**config.mk**
```make
export PLATFORM = ihp-sg13g2
export DESIGN_NAME = burst_data_gen_flat
export DESIGN_NICKNAME = d
export VERILOG_FILES = /design/src/rtl/burst_data_gen_if.sv /design/src/rtl/burst_data_gen.sv /design/src/flat_wrapper.sv
export SDC_FILE = /design/constraint.sdc
export NUM_CORES = 1
export LEC_CHECK = 0
export ABC_AREA = 1
export BUFFER_PORTS_ARGS = -buffer_cell sg13g2_buf_2
export CELL_PAD_IN_SITES_DETAIL_PLACEMENT = 1
export CELL_PAD_IN_SITES_GLOBAL_PLACEMENT = 2
export CORE_MARGIN = 35
export CORE_UTILIZATION = 39
export DETAILED_ROUTE_END_ITERATION = 16
export PLACE_DENSITY = 0.83
export RECOVER_POWER = 100
export SLEW_MARGIN = 15
export SYNTH_ARGS = -nofsm -noshare
export SYNTH_HDL_FRONTEND = slang
export SYNTH_SLANG_ARGS = --single-unit
```
**constraint.sdc**
```tcl
create_clock -name clk -period 1 [get_ports clk]
set_input_delay 0.3 -clock clk [delete_from_list [all_inputs] [get_ports clk]]
set_output_delay 0.3 -clock clk [all_outputs]
set_load 0.02 [all_outputs]
```
**src/rtl/burst_data_gen_if.sv**
```systemverilog
// Trigger/length inputs and data/valid outputs of the burst pattern generator.
interface burst_data_gen_if #(
  parameter int DATA_WIDTH = 8
);
  logic                  data_gen_in;
  logic [7:0]            data_gen_num_in;
  logic [DATA_WIDTH-1:0] data_gen_o;
  logic                  data_gen_valid_o;

  modport master (
    input  data_gen_in,
    input  data_gen_num_in,
    output data_gen_o,
    output data_gen_valid_o
  );

  modport slave (
    output data_gen_in,
    output data_gen_num_in,
    input  data_gen_o,
    input  data_gen_valid_o
  );
endinterface

```
**src/rtl/burst_data_gen.sv**
```systemverilog
// Test-pattern source: a rising trigger edge emits N+1 incrementing words, one per cycle.
// Latency 1 cycle from the sampling edge; no backpressure, edges during a burst are dropped.
module burst_data_gen #(
  parameter int                    DATA_WIDTH  = 8,
  parameter logic [DATA_WIDTH-1:0] START_VALUE = '0,
  parameter logic [DATA_WIDTH-1:0] STEP        = 1
) (
  input  logic              clk,
  input  logic              rst_n,
  burst_data_gen_if.master  bus
);

  typedef enum logic {IDLE, RUN} state_t;

  state_t                state, state_n;
  logic                  trig_d;
  logic                  start;
  logic [7:0]            num_q, num_n;
  logic [8:0]            cnt, cnt_n;
  logic [DATA_WIDTH-1:0] acc, acc_n;
  logic [DATA_WIDTH-1:0] data_q, data_n;
  logic                  vld_q, vld_n;

  assign start = bus.data_gen_in & ~trig_d;

  // trig_d resets high so a trigger already asserted at reset release is not an edge
  always_ff @(posedge clk or negedge rst_n) begin
    if (!rst_n) begin
      state  <= IDLE;
      trig_d <= 1'b1;
      num_q  <= '0;
      cnt    <= '0;
      acc    <= '0;
      data_q <= '0;
      vld_q  <= 1'b0;
    end else begin
      state  <= state_n;
      trig_d <= bus.data_gen_in;
      num_q  <= num_n;
      cnt    <= cnt_n;
      acc    <= acc_n;
      data_q <= data_n;
      vld_q  <= vld_n;
    end
  end

  always_comb begin
    state_n = state;
    num_n   = num_q;
    cnt_n   = cnt;
    acc_n   = acc;
    data_n  = '0;
    vld_n   = 1'b0;
    case (state)
      IDLE: begin
        if (start) begin
          state_n = RUN;
          num_n   = bus.data_gen_num_in;
          cnt_n   = '0;
          acc_n   = START_VALUE;
        end
      end
      RUN: begin
        // acc carries START_VALUE + cnt*STEP, wrapping naturally at DATA_WIDTH
        vld_n  = 1'b1;
        data_n = acc;
        acc_n  = acc + STEP;
        cnt_n  = cnt + 9'd1;
        if (cnt == {1'b0, num_q}) begin
          state_n = IDLE;
        end
      end
      default: state_n = IDLE;
    endcase
  end

  assign bus.data_gen_o       = data_q;
  assign bus.data_gen_valid_o = vld_q;

endmodule

```
**src/flat_wrapper.sv**
```systemverilog
// flat-port wrapper written by rule: the top's interface ports become plain ports
module burst_data_gen_flat 
#(
  parameter int                    DATA_WIDTH  = 8,
  parameter logic [DATA_WIDTH-1:0] START_VALUE = '0,
  parameter logic [DATA_WIDTH-1:0] STEP        = 1
)
  (clk, rst_n, bus_data_gen_in, bus_data_gen_num_in, bus_data_gen_o, bus_data_gen_valid_o);
  burst_data_gen_if #(.DATA_WIDTH(DATA_WIDTH)) bus_i ();
  input  logic clk;
  input  logic rst_n;
  input wire logic [$bits(bus_i.data_gen_in)-1:0] bus_data_gen_in;
  input wire logic [$bits(bus_i.data_gen_num_in)-1:0] bus_data_gen_num_in;
  output wire logic [$bits(bus_i.data_gen_o)-1:0] bus_data_gen_o;
  output wire logic [$bits(bus_i.data_gen_valid_o)-1:0] bus_data_gen_valid_o;
  assign bus_i.data_gen_in = bus_data_gen_in;
  assign bus_i.data_gen_num_in = bus_data_gen_num_in;
  assign bus_data_gen_o = bus_i.data_gen_o;
  assign bus_data_gen_valid_o = bus_i.data_gen_valid_o;
  burst_data_gen #(.DATA_WIDTH(DATA_WIDTH), .START_VALUE(START_VALUE), .STEP(STEP)) u_core (.clk(clk), .rst_n(rst_n), .bus(bus_i));
endmodule
```
==> results of run 1 <==
-- how the worst min path moves through the flow --
stage | slack (ps) | endpoint | cells after the start
floorplan | 260 | u_core.bus.data_gen_o[7] | 2
global placement | 280 | u_core.bus.data_gen_o[3] | 2
detailed placement | 280 | u_core.bus.data_gen_o[3] | 2
CTS | 200 | u_core.trig_d | 2
global route | 220 | u_core.trig_d | 2
finish | 230 | u_core.trig_d | 2
-- logic make-up (layout without fill, tap and decap cells) --
group	Yosys count	after routing	share of synthesized area
DFF	36	36	0.624
AOI/OAI and AO/OA	18	18	0.0578
muxes	8	8	0.0513
buffers and inverters	23	69	0.0507
xor gates and xnor gates	3	3	0.0154
and+or+nand+nor	65	65	0.201
-- sequential cells by signal (all words and copies together) (netlist names) --
| name | flops |
|---|---|
| u_core.bus.data_gen_valid_o | 1 |
| u_core.cnt | 9 |
| u_core.num_q | 8 |
| u_core.trig_d | 1 |
| u_core.bus.data_gen_o | 8 |
| u_core.acc | 8 |
| u_core.state | 1 |
-- worst max-delay path, delay by kind of cell (launching register included) --
kind | cells | cell delay, ps
AO/OA/AOI/OAI | 1 | 40
buffers and inverters | 2 | 150
flip-flops | 1 | 230
AND/OR/NAND/NOR | 4 | 430
-- report_power, final --
group | switching, mW | internal, mW
registers | 0.267 | 2.88
clock network | 0.344 | 0.342
logic | 0.731 | 0.539
total | 1.34 | 3.76
-- metal layers --
metal   share of wire  vias to the layer above  GRT usage
Metal3           0.42                       14     0.0500
Metal1              -                      608          -
Metal4          0.012                        0          0
Metal5              0                        -          0
Metal2           0.57                      511     0.0774
-- repair_timing --
action	CTS	global route
setup buffers	0	5
pin swaps	0	2
setup endpoints to repair	1	5
gates resized for setup	1	5
-- Yosys cell counts --
cell type  count  area share
nor3_2         3       0.017
xnor2_1        1      0.0051
inv_4          1      0.0039
o21ai_1        3      0.0096
nand2_2        2      0.0077
nor2_2         2      0.0077
nand2_1       18       0.046
and2_1         3      0.0096
nand3b_1       1      0.0045
a21oi_1       15       0.048
nand2b_1       3      0.0096
nor4_1         2      0.0077
nor2b_1        4       0.013
buf_2          2      0.0064
dfrbpq_1      36        0.62
mux2_1         8       0.051
buf_1          1      0.0026
nand3_1        9       0.029
nor3_1         1      0.0032
inv_1         17       0.033
nor2_1        16       0.041
xor2_1         2       0.010
inv_2          2      0.0051
nor2b_2        1      0.0045
-- cell type report --
class / count / share of cell area
Clock buffer: 9 / 0.0402
Clock inverter: 4 / 0.00670
Inverter: 20 / 0.0363
Multi-Input combinational cell: 94 / 0.286
Sequential cell: 36 / 0.545
Timing Repair Buffer: 36 / 0.0854
-- stage by stage --
step                      setup slack, ps  setup TNS, ps
after floorplan                       184              0
after global placement               60.8              0
after detailed placement             4.19              0
after CTS                            1.98              0
after global routing                -50.4           -127
final                                33.9              0
==> results.md, run 1 <==
* Worst Setup EP: u_core.cnt[5]
* PwrDens at 1570 nW/um2
* Leak pwr at 214 nW
* DR DRC count at 0
* Fillcell total at 464
* Synth Area per Inst at 18.5 um2
* DR vias at 1133
* Share of cells above drive strength 1 at 0.176
* H-tree depth at 3
* Post-synth cell types at 24
* Max-cap violation count at 0
* Post-Syn Nets at 164
* Max Fanout on Critical Path at 6
* Outcome: finished clean
* Metal4 WL at 67 um
* Worst setup EP type: flip-flop
* Worst reg2reg path endpoint: u_core.cnt[5]
* Clock transition at path regs at 40 ps
* Largest net degree at the start of global routing at 9
* Clock Latency Late Sink at 220 ps
* Most common cell on crit path: nor2_1
* Drt first-iter violations at 37
* Initial antenna violation count at 0
* Metal2 WL at 3070 um
* Number of global-route vias before repair at 1242
* Synthesis Warnings at 1
* Post-synthesis sequential area ratio at 0.624
* Inst Count DP at 181
* RSZ-0062 raised after global routing: yes
* Num rows at 21
* Final Util at 0.482
* Cts bufs inserted at 9
* Crit-path slowest cell: dfrbpq_2
* Max Slew Vio Count at 0
* Final RePlAce weighted congestion at 0.471
* Most frequent cells in the layout: dfrbpq_1 (31), buf_1 (27), inv_1 (21)
* Antenna diode count at 0
* Die Area at 24100 um2
* Post-synthesis cell count at 153
* Class of the worst hold path: in -> reg
* Hold Startpoint: bus_data_gen_in
* Metal3 WL at 2240 um
* Max_slew headroom at 0.904
* Final setup fails at 0
* Port-buffer cells at 19
* FF-to-FF path depth at 7
* Worst VDD drop at 8.15 mV
* Synthesized area at 2830 um2
* Nets at 208
* Clk root buf: buf_4
* Period minus WS final at 966 ps
* Flop-to-flop setup slack at 30 ps
* Starting density of the core at 0.419
* 1st-pass router iterations at 4
* Area of the core at 6740 um2
* WL final at 5380 um
* Final Hold Vio Count at 0
* Total Routing Usage GR at 0.0312
* CP peak stage delay at 230 ps
* Worst R2R Start: u_core.state
* CTS Buffer Depth at 2
* CTS Sinks at 36
* Maximum clock rate at 1040 MHz
* First-pass GRT wire length at 8290 um
* Clock Skew at 4.50 ps
* Final antenna-violating net count at 0
* Design area at 3250 um2
* Crit Path Class: reg -> reg
* Placed Instance Area at 3070 um2
* FF+latch area at 1770 um2
* Required @ worst endpoint at 1100 ps
* Overall power at 5.10 mW
* I/O Pins at 20
* Crit path launch: u_core.state
* Hold-fix buffers at CTS at 0
* Max-fanout violation count at 0
* Tap cell count at 0
* Critical Path AT at 1070 ps
* Die width at 155 um
* Post-Layout Cell Count at 199
* Most common cell after layout, fill and taps aside: dfrbpq_1
* CTS tree: done
* CP Cell Sequence: inv_4 -> nor2_1 -> inv_1 -> nor3_2 -> and2_1 -> a21oi_1 -> nor2_1
* Total grt overflow at 0
* Post-DP HPWL at 4160 um
* Die height at 155 um
* Worst-margin pin slew at 242 ps
* Final period utilization at 0.966
* Via-per-instance ratio at 5.69
* Seq cells post-synth at 36
* P&R area growth vs syn at 15.0%
* Hold Slack at 227 ps
* Startpoint Class: flip-flop
* Multi-input gate area at 931 um2
* Routed len/inst at 27.0 um
(Power assumes the default switching activity.)
==> run 2, diff against run 1 <==
Settings changed: ABC_AREA 1 to unset, CAP_MARGIN set to 10, CORE_UTILIZATION 39 to 40.
==> run 2 against run 1 <==
Compared with the run above:
- clock power shrank 2%
- synthesized cell count decreased by 17%
- largest power group unchanged
- first-iteration DRC count rose by 24%
- power down 3.4%
==> results.md, run 2 <==
* Outcome: finished clean
* Starting density of the core at 0.418
* Post-DP HPWL at 3800 um
* Post-synthesis cell count at 127
* Initial antenna violation count at 0
* Final Util at 0.487
* Max Fanout on Critical Path at 4
* CTS Sinks at 36
* Die Area at 23300 um2
* Final setup fails at 0
* Nets at 187
* Max_slew headroom at 0.910
* Required @ worst endpoint at 1110 ps
* Crit-path slowest cell: dfrbpq_1
* Max-fanout violation count at 0
* RSZ-0062 raised after global routing: yes
* Area of the core at 6550 um2
* H-tree depth at 3
* Most common cell after layout, fill and taps aside: dfrbpq_1
* Max reg flops at 9
* Critical Path AT at 1060 ps
* Final period utilization at 0.948
* Class of the worst hold path: in -> reg
* P&R area growth vs syn at 16.6%
* Clock transition at path regs at 40 ps
* CP Cell Sequence: and4_1 -> nand4_1 -> or2_1 -> mux2_1
* Via-per-instance ratio at 5.77
* Share of cells above drive strength 1 at 0.157
* I/O Pins at 20
* DR DRC count at 0
* Most instantiated cells after synthesis: dfrbpq_1 (36), mux2_1 (13), inv_1 (10), nor2_1 (10), nand3_1 (9)
* Max-cap violation count at 0
* Leak pwr at 212 nW
* Hold Slack at 230 ps
* DR vias at 1027
* Total Routing Usage GR at 0.0292
* Total grt overflow at 0
* Overall power at 4.93 mW
* Final antenna-violating net count at 0
* Crit Path Class: reg -> reg
* Port-buffer cells at 19
* Hold-fix buffers at CTS at 0
* Clk root buf: buf_4
* Setup WS post-layout at 51.7 ps
* Fillcell total at 423
* Tap cell count at 0
* Largest register by flop count: u_core.cnt
* Number of global-route vias before repair at 1082
* Die height at 153 um
* TNS Setup at 0 ps
* Synth top area share at 0.644
* Post-synthesis sequential area ratio at 0.644
* Most frequent cell after synthesis: dfrbpq_1
* Period minus WS final at 948 ps
* Synthesized area at 2740 um2
* Clock Latency Late Sink at 220 ps
* WL final at 4910 um
* Ranking of synthesized cells by area: dfrbpq_1 (64%), mux2_1 (8.6%), xor2_1 (3.2%), nand3_1 (3.0%), nor2_1 (2.7%)
* Pre-CTS setup slack at -31.2 ps
* Num rows at 21
* Worst VDD drop at 6.27 mV
* PwrDens at 1540 nW/um2
* Post-Syn Nets at 138
* Worst setup EP type: flip-flop
* Design area at 3190 um2
* Placed Instance Area at 3040 um2
* Most frequent cells in the layout: dfrbpq_1 (33), buf_1 (29), inv_1 (14)
* Drt first-iter violations at 46
* Main synth FF type: dfrbpq_1
* Largest net degree at the start of global routing at 9
* CP peak stage delay at 220 ps
* Worst-margin pin slew at 226 ps
* Seq cells post-synth at 36
* Inst Count DP at 163
* Post-synth cell types at 24
* Clock Skew at 4.78 ps
* First-pass GRT wire length at 7380 um
* Cell taking the most area after synthesis: dfrbpq_1
* Cts bufs inserted at 9
* Startpoint Class: flip-flop
* Synthesis Warnings at 1
* Maximum clock rate at 1050 MHz
* Routed len/inst at 27.6 um
* Max Slew Vio Count at 0
* Synth Area per Inst at 21.6 um2
* Antenna diode count at 0
* CTS Buffer Depth at 2
* Final Hold Vio Count at 0
* Final RePlAce weighted congestion at 0.503
* CTS tree: done
* Post-Layout Cell Count at 178
* Die width at 153 um
* 1st-pass router iterations at 4
==> run 2: cell count changes after synthesis, sizes merged, moves of 3 or more <==
cell and change:
xnor2 +4, nor2b -5, nand2 -14, and2 +3, a21oi -13, nor2 -7, o21ai +5, inv -10
nand4 +4, xor2 +4, mux2 +6
==> run 2: cells by family (layout without fill, tap and decap cells) <==
logic type / Yosys count / count (layout) / synth area share
and+or+nand+nor: 43 / 43 / 0.141
buffers and inverters: 12 / 63 / 0.0258
xor gates and xnor gates: 11 / 11 / 0.0583
muxes: 14 / 14 / 0.0934
DFF: 36 / 36 / 0.644
AOI/OAI and AO/OA: 11 / 11 / 0.0371
==> run 2: layout make-up <==
type	instances	area (um2)	area share
sequential	36	1770	0.554
multi-input combinational	79	907	0.284
timing repair buffer	40	310	0.0972
clock buffer	9	131	0.0409
inverter	10	54.4	0.0170
clock inverter	4	21.8	0.00682
==> run 2: timing repair <==
action / CTS / global route
setup buffers: 0 / 2
resized for setup: 0 / 5
hold endpoints to repair: 0 / 0
setup endpoints to repair: 0 / 3
==> run 2: power by group <==
group	internal, mW	switching, mW
registers	2.83	0.259
logic	0.570	0.605
clock network	0.341	0.329
total	3.74	1.19
==> run 2: final timing paths <==
check	slack (ps)	start	depth (start not counted)	endpoint
min	230	bus_data_gen_in	2	u_core.trig_d
min reg2reg	290	u_core.acc[7]	2	u_core.bus.data_gen_o[7]
min in group asynchronous	410	rst_n	1	u_core.bus.data_gen_o[3]
max in group asynchronous	300	rst_n	2	u_core.num_q[3]
max	50	u_core.acc[0]	4	u_core.acc[7]
max reg2reg	50	u_core.acc[0]	4	u_core.acc[7]
==> run 2: critical path, delay by kind of cell (launching register included) <==
family        cells  cell delay [ps]
mux               1              130
flops             1              220
simple gates      3              490
==> run 2: per-layer routing <==
metal,track usage,wire length [um]
Metal2,0.0681,2690
Metal3,0.0503,2200
Metal4,0,23
Metal5,0,0
==> run 3, diff against run 2 <==
Settings changed: CORE_UTILIZATION 40 to 43, PLACE_DENSITY 0.83 to 0.88.
Clock period 1 ns to 1.1 ns, I/O delays scaled along.
==> run 3 against run 2 <==
Compared with the run above:
- maximum frequency down 5.6%
- critical endpoint is now u_core.cnt[8]
- core utilization increased by 3.5 points
- setup slack better by 44 ps
- clock power decreased by 8.5%
- flip-flop and latch count did not move
- critical path depth unchanged
- cell area down 1.5%
- routed wire length shrank 4.6%
- sequential share of layout area grew 0.66 points
- clock skew rose by 1.2 ps
==> results.md, run 3 (synthesis results as in run 2) <==
* Outcome: finished clean
* Post CTS Setup Buffer Count at 0
* Die width at 150 um
* Worst R2R Start: u_core.cnt[2]
* Period minus WS final at 1000 ps
* DR vias at 1017
* Via-per-instance ratio at 5.84
* Leak pwr at 176 nW
* Most frequent cells in the layout: dfrbpq_1 (36), buf_1 (28), inv_1 (14)
* I/O Pins at 20
* Clk root buf: buf_4
* Area of the core at 6020 um2
* Largest register by flop count: u_core.cnt
* CTS tree: done
* Max-fanout violation count at 0
* Num rows at 20
* Class of the worst hold path: in -> reg
* Nets at 183
* Hold Startpoint: bus_data_gen_in
* Clock Latency Late Sink at 220 ps
* Max Fanout on Critical Path at 4
* Final Util at 0.522
* Max Slew Vio Count at 0
* 1st-pass router iterations at 3
* CTS Sinks at 36
* Final antenna-violating net count at 0
* Initial antenna violation count at 0
* Flop-to-flop setup slack at 100 ps
* Worst Setup EP: u_core.cnt[8]
* WL final at 4680 um
* Total grt overflow at 0
* Total Routing Usage GR at 0.0305
* Crit Path Class: reg -> reg
* Worst-margin pin slew at 241 ps
* H-tree depth at 3
* Max_slew headroom at 0.904
* Starting density of the core at 0.455
* Pre-CTS setup slack at 71.4 ps
* Maximum clock rate at 996 MHz
* P&R area growth vs syn at 14.9%
* Antenna diode count at 0
* First-pass GRT wire length at 7340 um
* Max-cap violation count at 0
* Die Area at 22400 um2
* Tap cell count at 0
* Share of cells above drive strength 1 at 0.115
* Critical Path AT at 1110 ps
* CTS Buffer Depth at 2
* Clock Skew at 5.96 ps
* FF+latch area at 1760 um2
* Post-CTS sizing at 0
* Multi-input gate area at 900 um2
* Routed len/inst at 26.9 um
* Design area at 3150 um2
* Cts bufs inserted at 9
* Drt first-iter violations at 34
* Die height at 150 um
* Largest net degree at the start of global routing at 9
* Required @ worst endpoint at 1200 ps
* DR DRC count at 0
* PwrDens at 1410 nW/um2
* Worst reg2reg path endpoint: u_core.cnt[8]
* Worst setup EP type: flip-flop
* Hold depth at 2
* Placed Instance Area at 3040 um2
* Post-DP HPWL at 3630 um
* Max reg flops at 9
* Hold-fix buffers at CTS at 0
* Final Hold Vio Count at 0
* Startpoint Class: flip-flop
* Number of global-route vias before repair at 1086
* Final setup fails at 0
* Clock transition at path regs at 40 ps
* Hold Slack at 241 ps
* FF-to-FF path depth at 4
* Port-buffer cells at 19
* Final period utilization at 0.913
* Final RePlAce weighted congestion at 0.502
* Most common cell after layout, fill and taps aside: dfrbpq_1
* Setup WS post-layout at 95.5 ps
* Fillcell total at 404
* Worst VDD drop at 6.57 mV
* Crit path launch: u_core.cnt[2]
==> run 3: how the worst min path moves through the flow <==
stage,endpoint
after floorplan,u_core.bus.data_gen_valid_o
after global placement,u_core.bus.data_gen_o[7]
after detailed placement,u_core.bus.data_gen_o[6]
after CTS,u_core.trig_d
after global routing,u_core.trig_d
final,u_core.trig_d
==> run 3: critical path, stage by stage, from the launching register on <==
cell,delay [ps]
dfrbpq_1,230
nand4_1,170
nor3_2,170
nand4_1,160
mux2_1,160
==> run 3: final cells by class <==
type                            instances  area share
Clock buffer                            9      0.0415
Timing Repair Buffer                   36      0.0877
Multi-Input combinational cell         79       0.286
Sequential cell                        36       0.561
Inverter                               10      0.0173
Clock inverter                          4     0.00692
==> run 3: metrics by stage <==
stage | power (mW) | setup TNS, ps | instances
detailed placement | 3.90 | 0 | 160
CTS | 4.53 | 0 | 173
floorplan | 3.49 | 0 | 127
global placement | 3.84 | 0 | 160
global route | 4.67 | -0.384 | 174
finish | 4.44 | 0 | 174
==> run 3: per-layer routing <==
metal   global-route usage  vias to the layer above  part of all wire  wire, um
Metal1                   -                      546                 -         -
Metal2              0.0713                      467              0.53      2490
Metal3              0.0525                        4              0.46      2180
Metal4                   0                        0            0.0032        15
Metal5                   0                        -                 0         0
==> run 3: report_power, final <==
group | total (mW) | internal, mW | switching (mW)
combinational | 1.01 | 0.495 | 0.520
sequential | 2.81 | 2.56 | 0.251
clock | 0.613 | 0.310 | 0.302
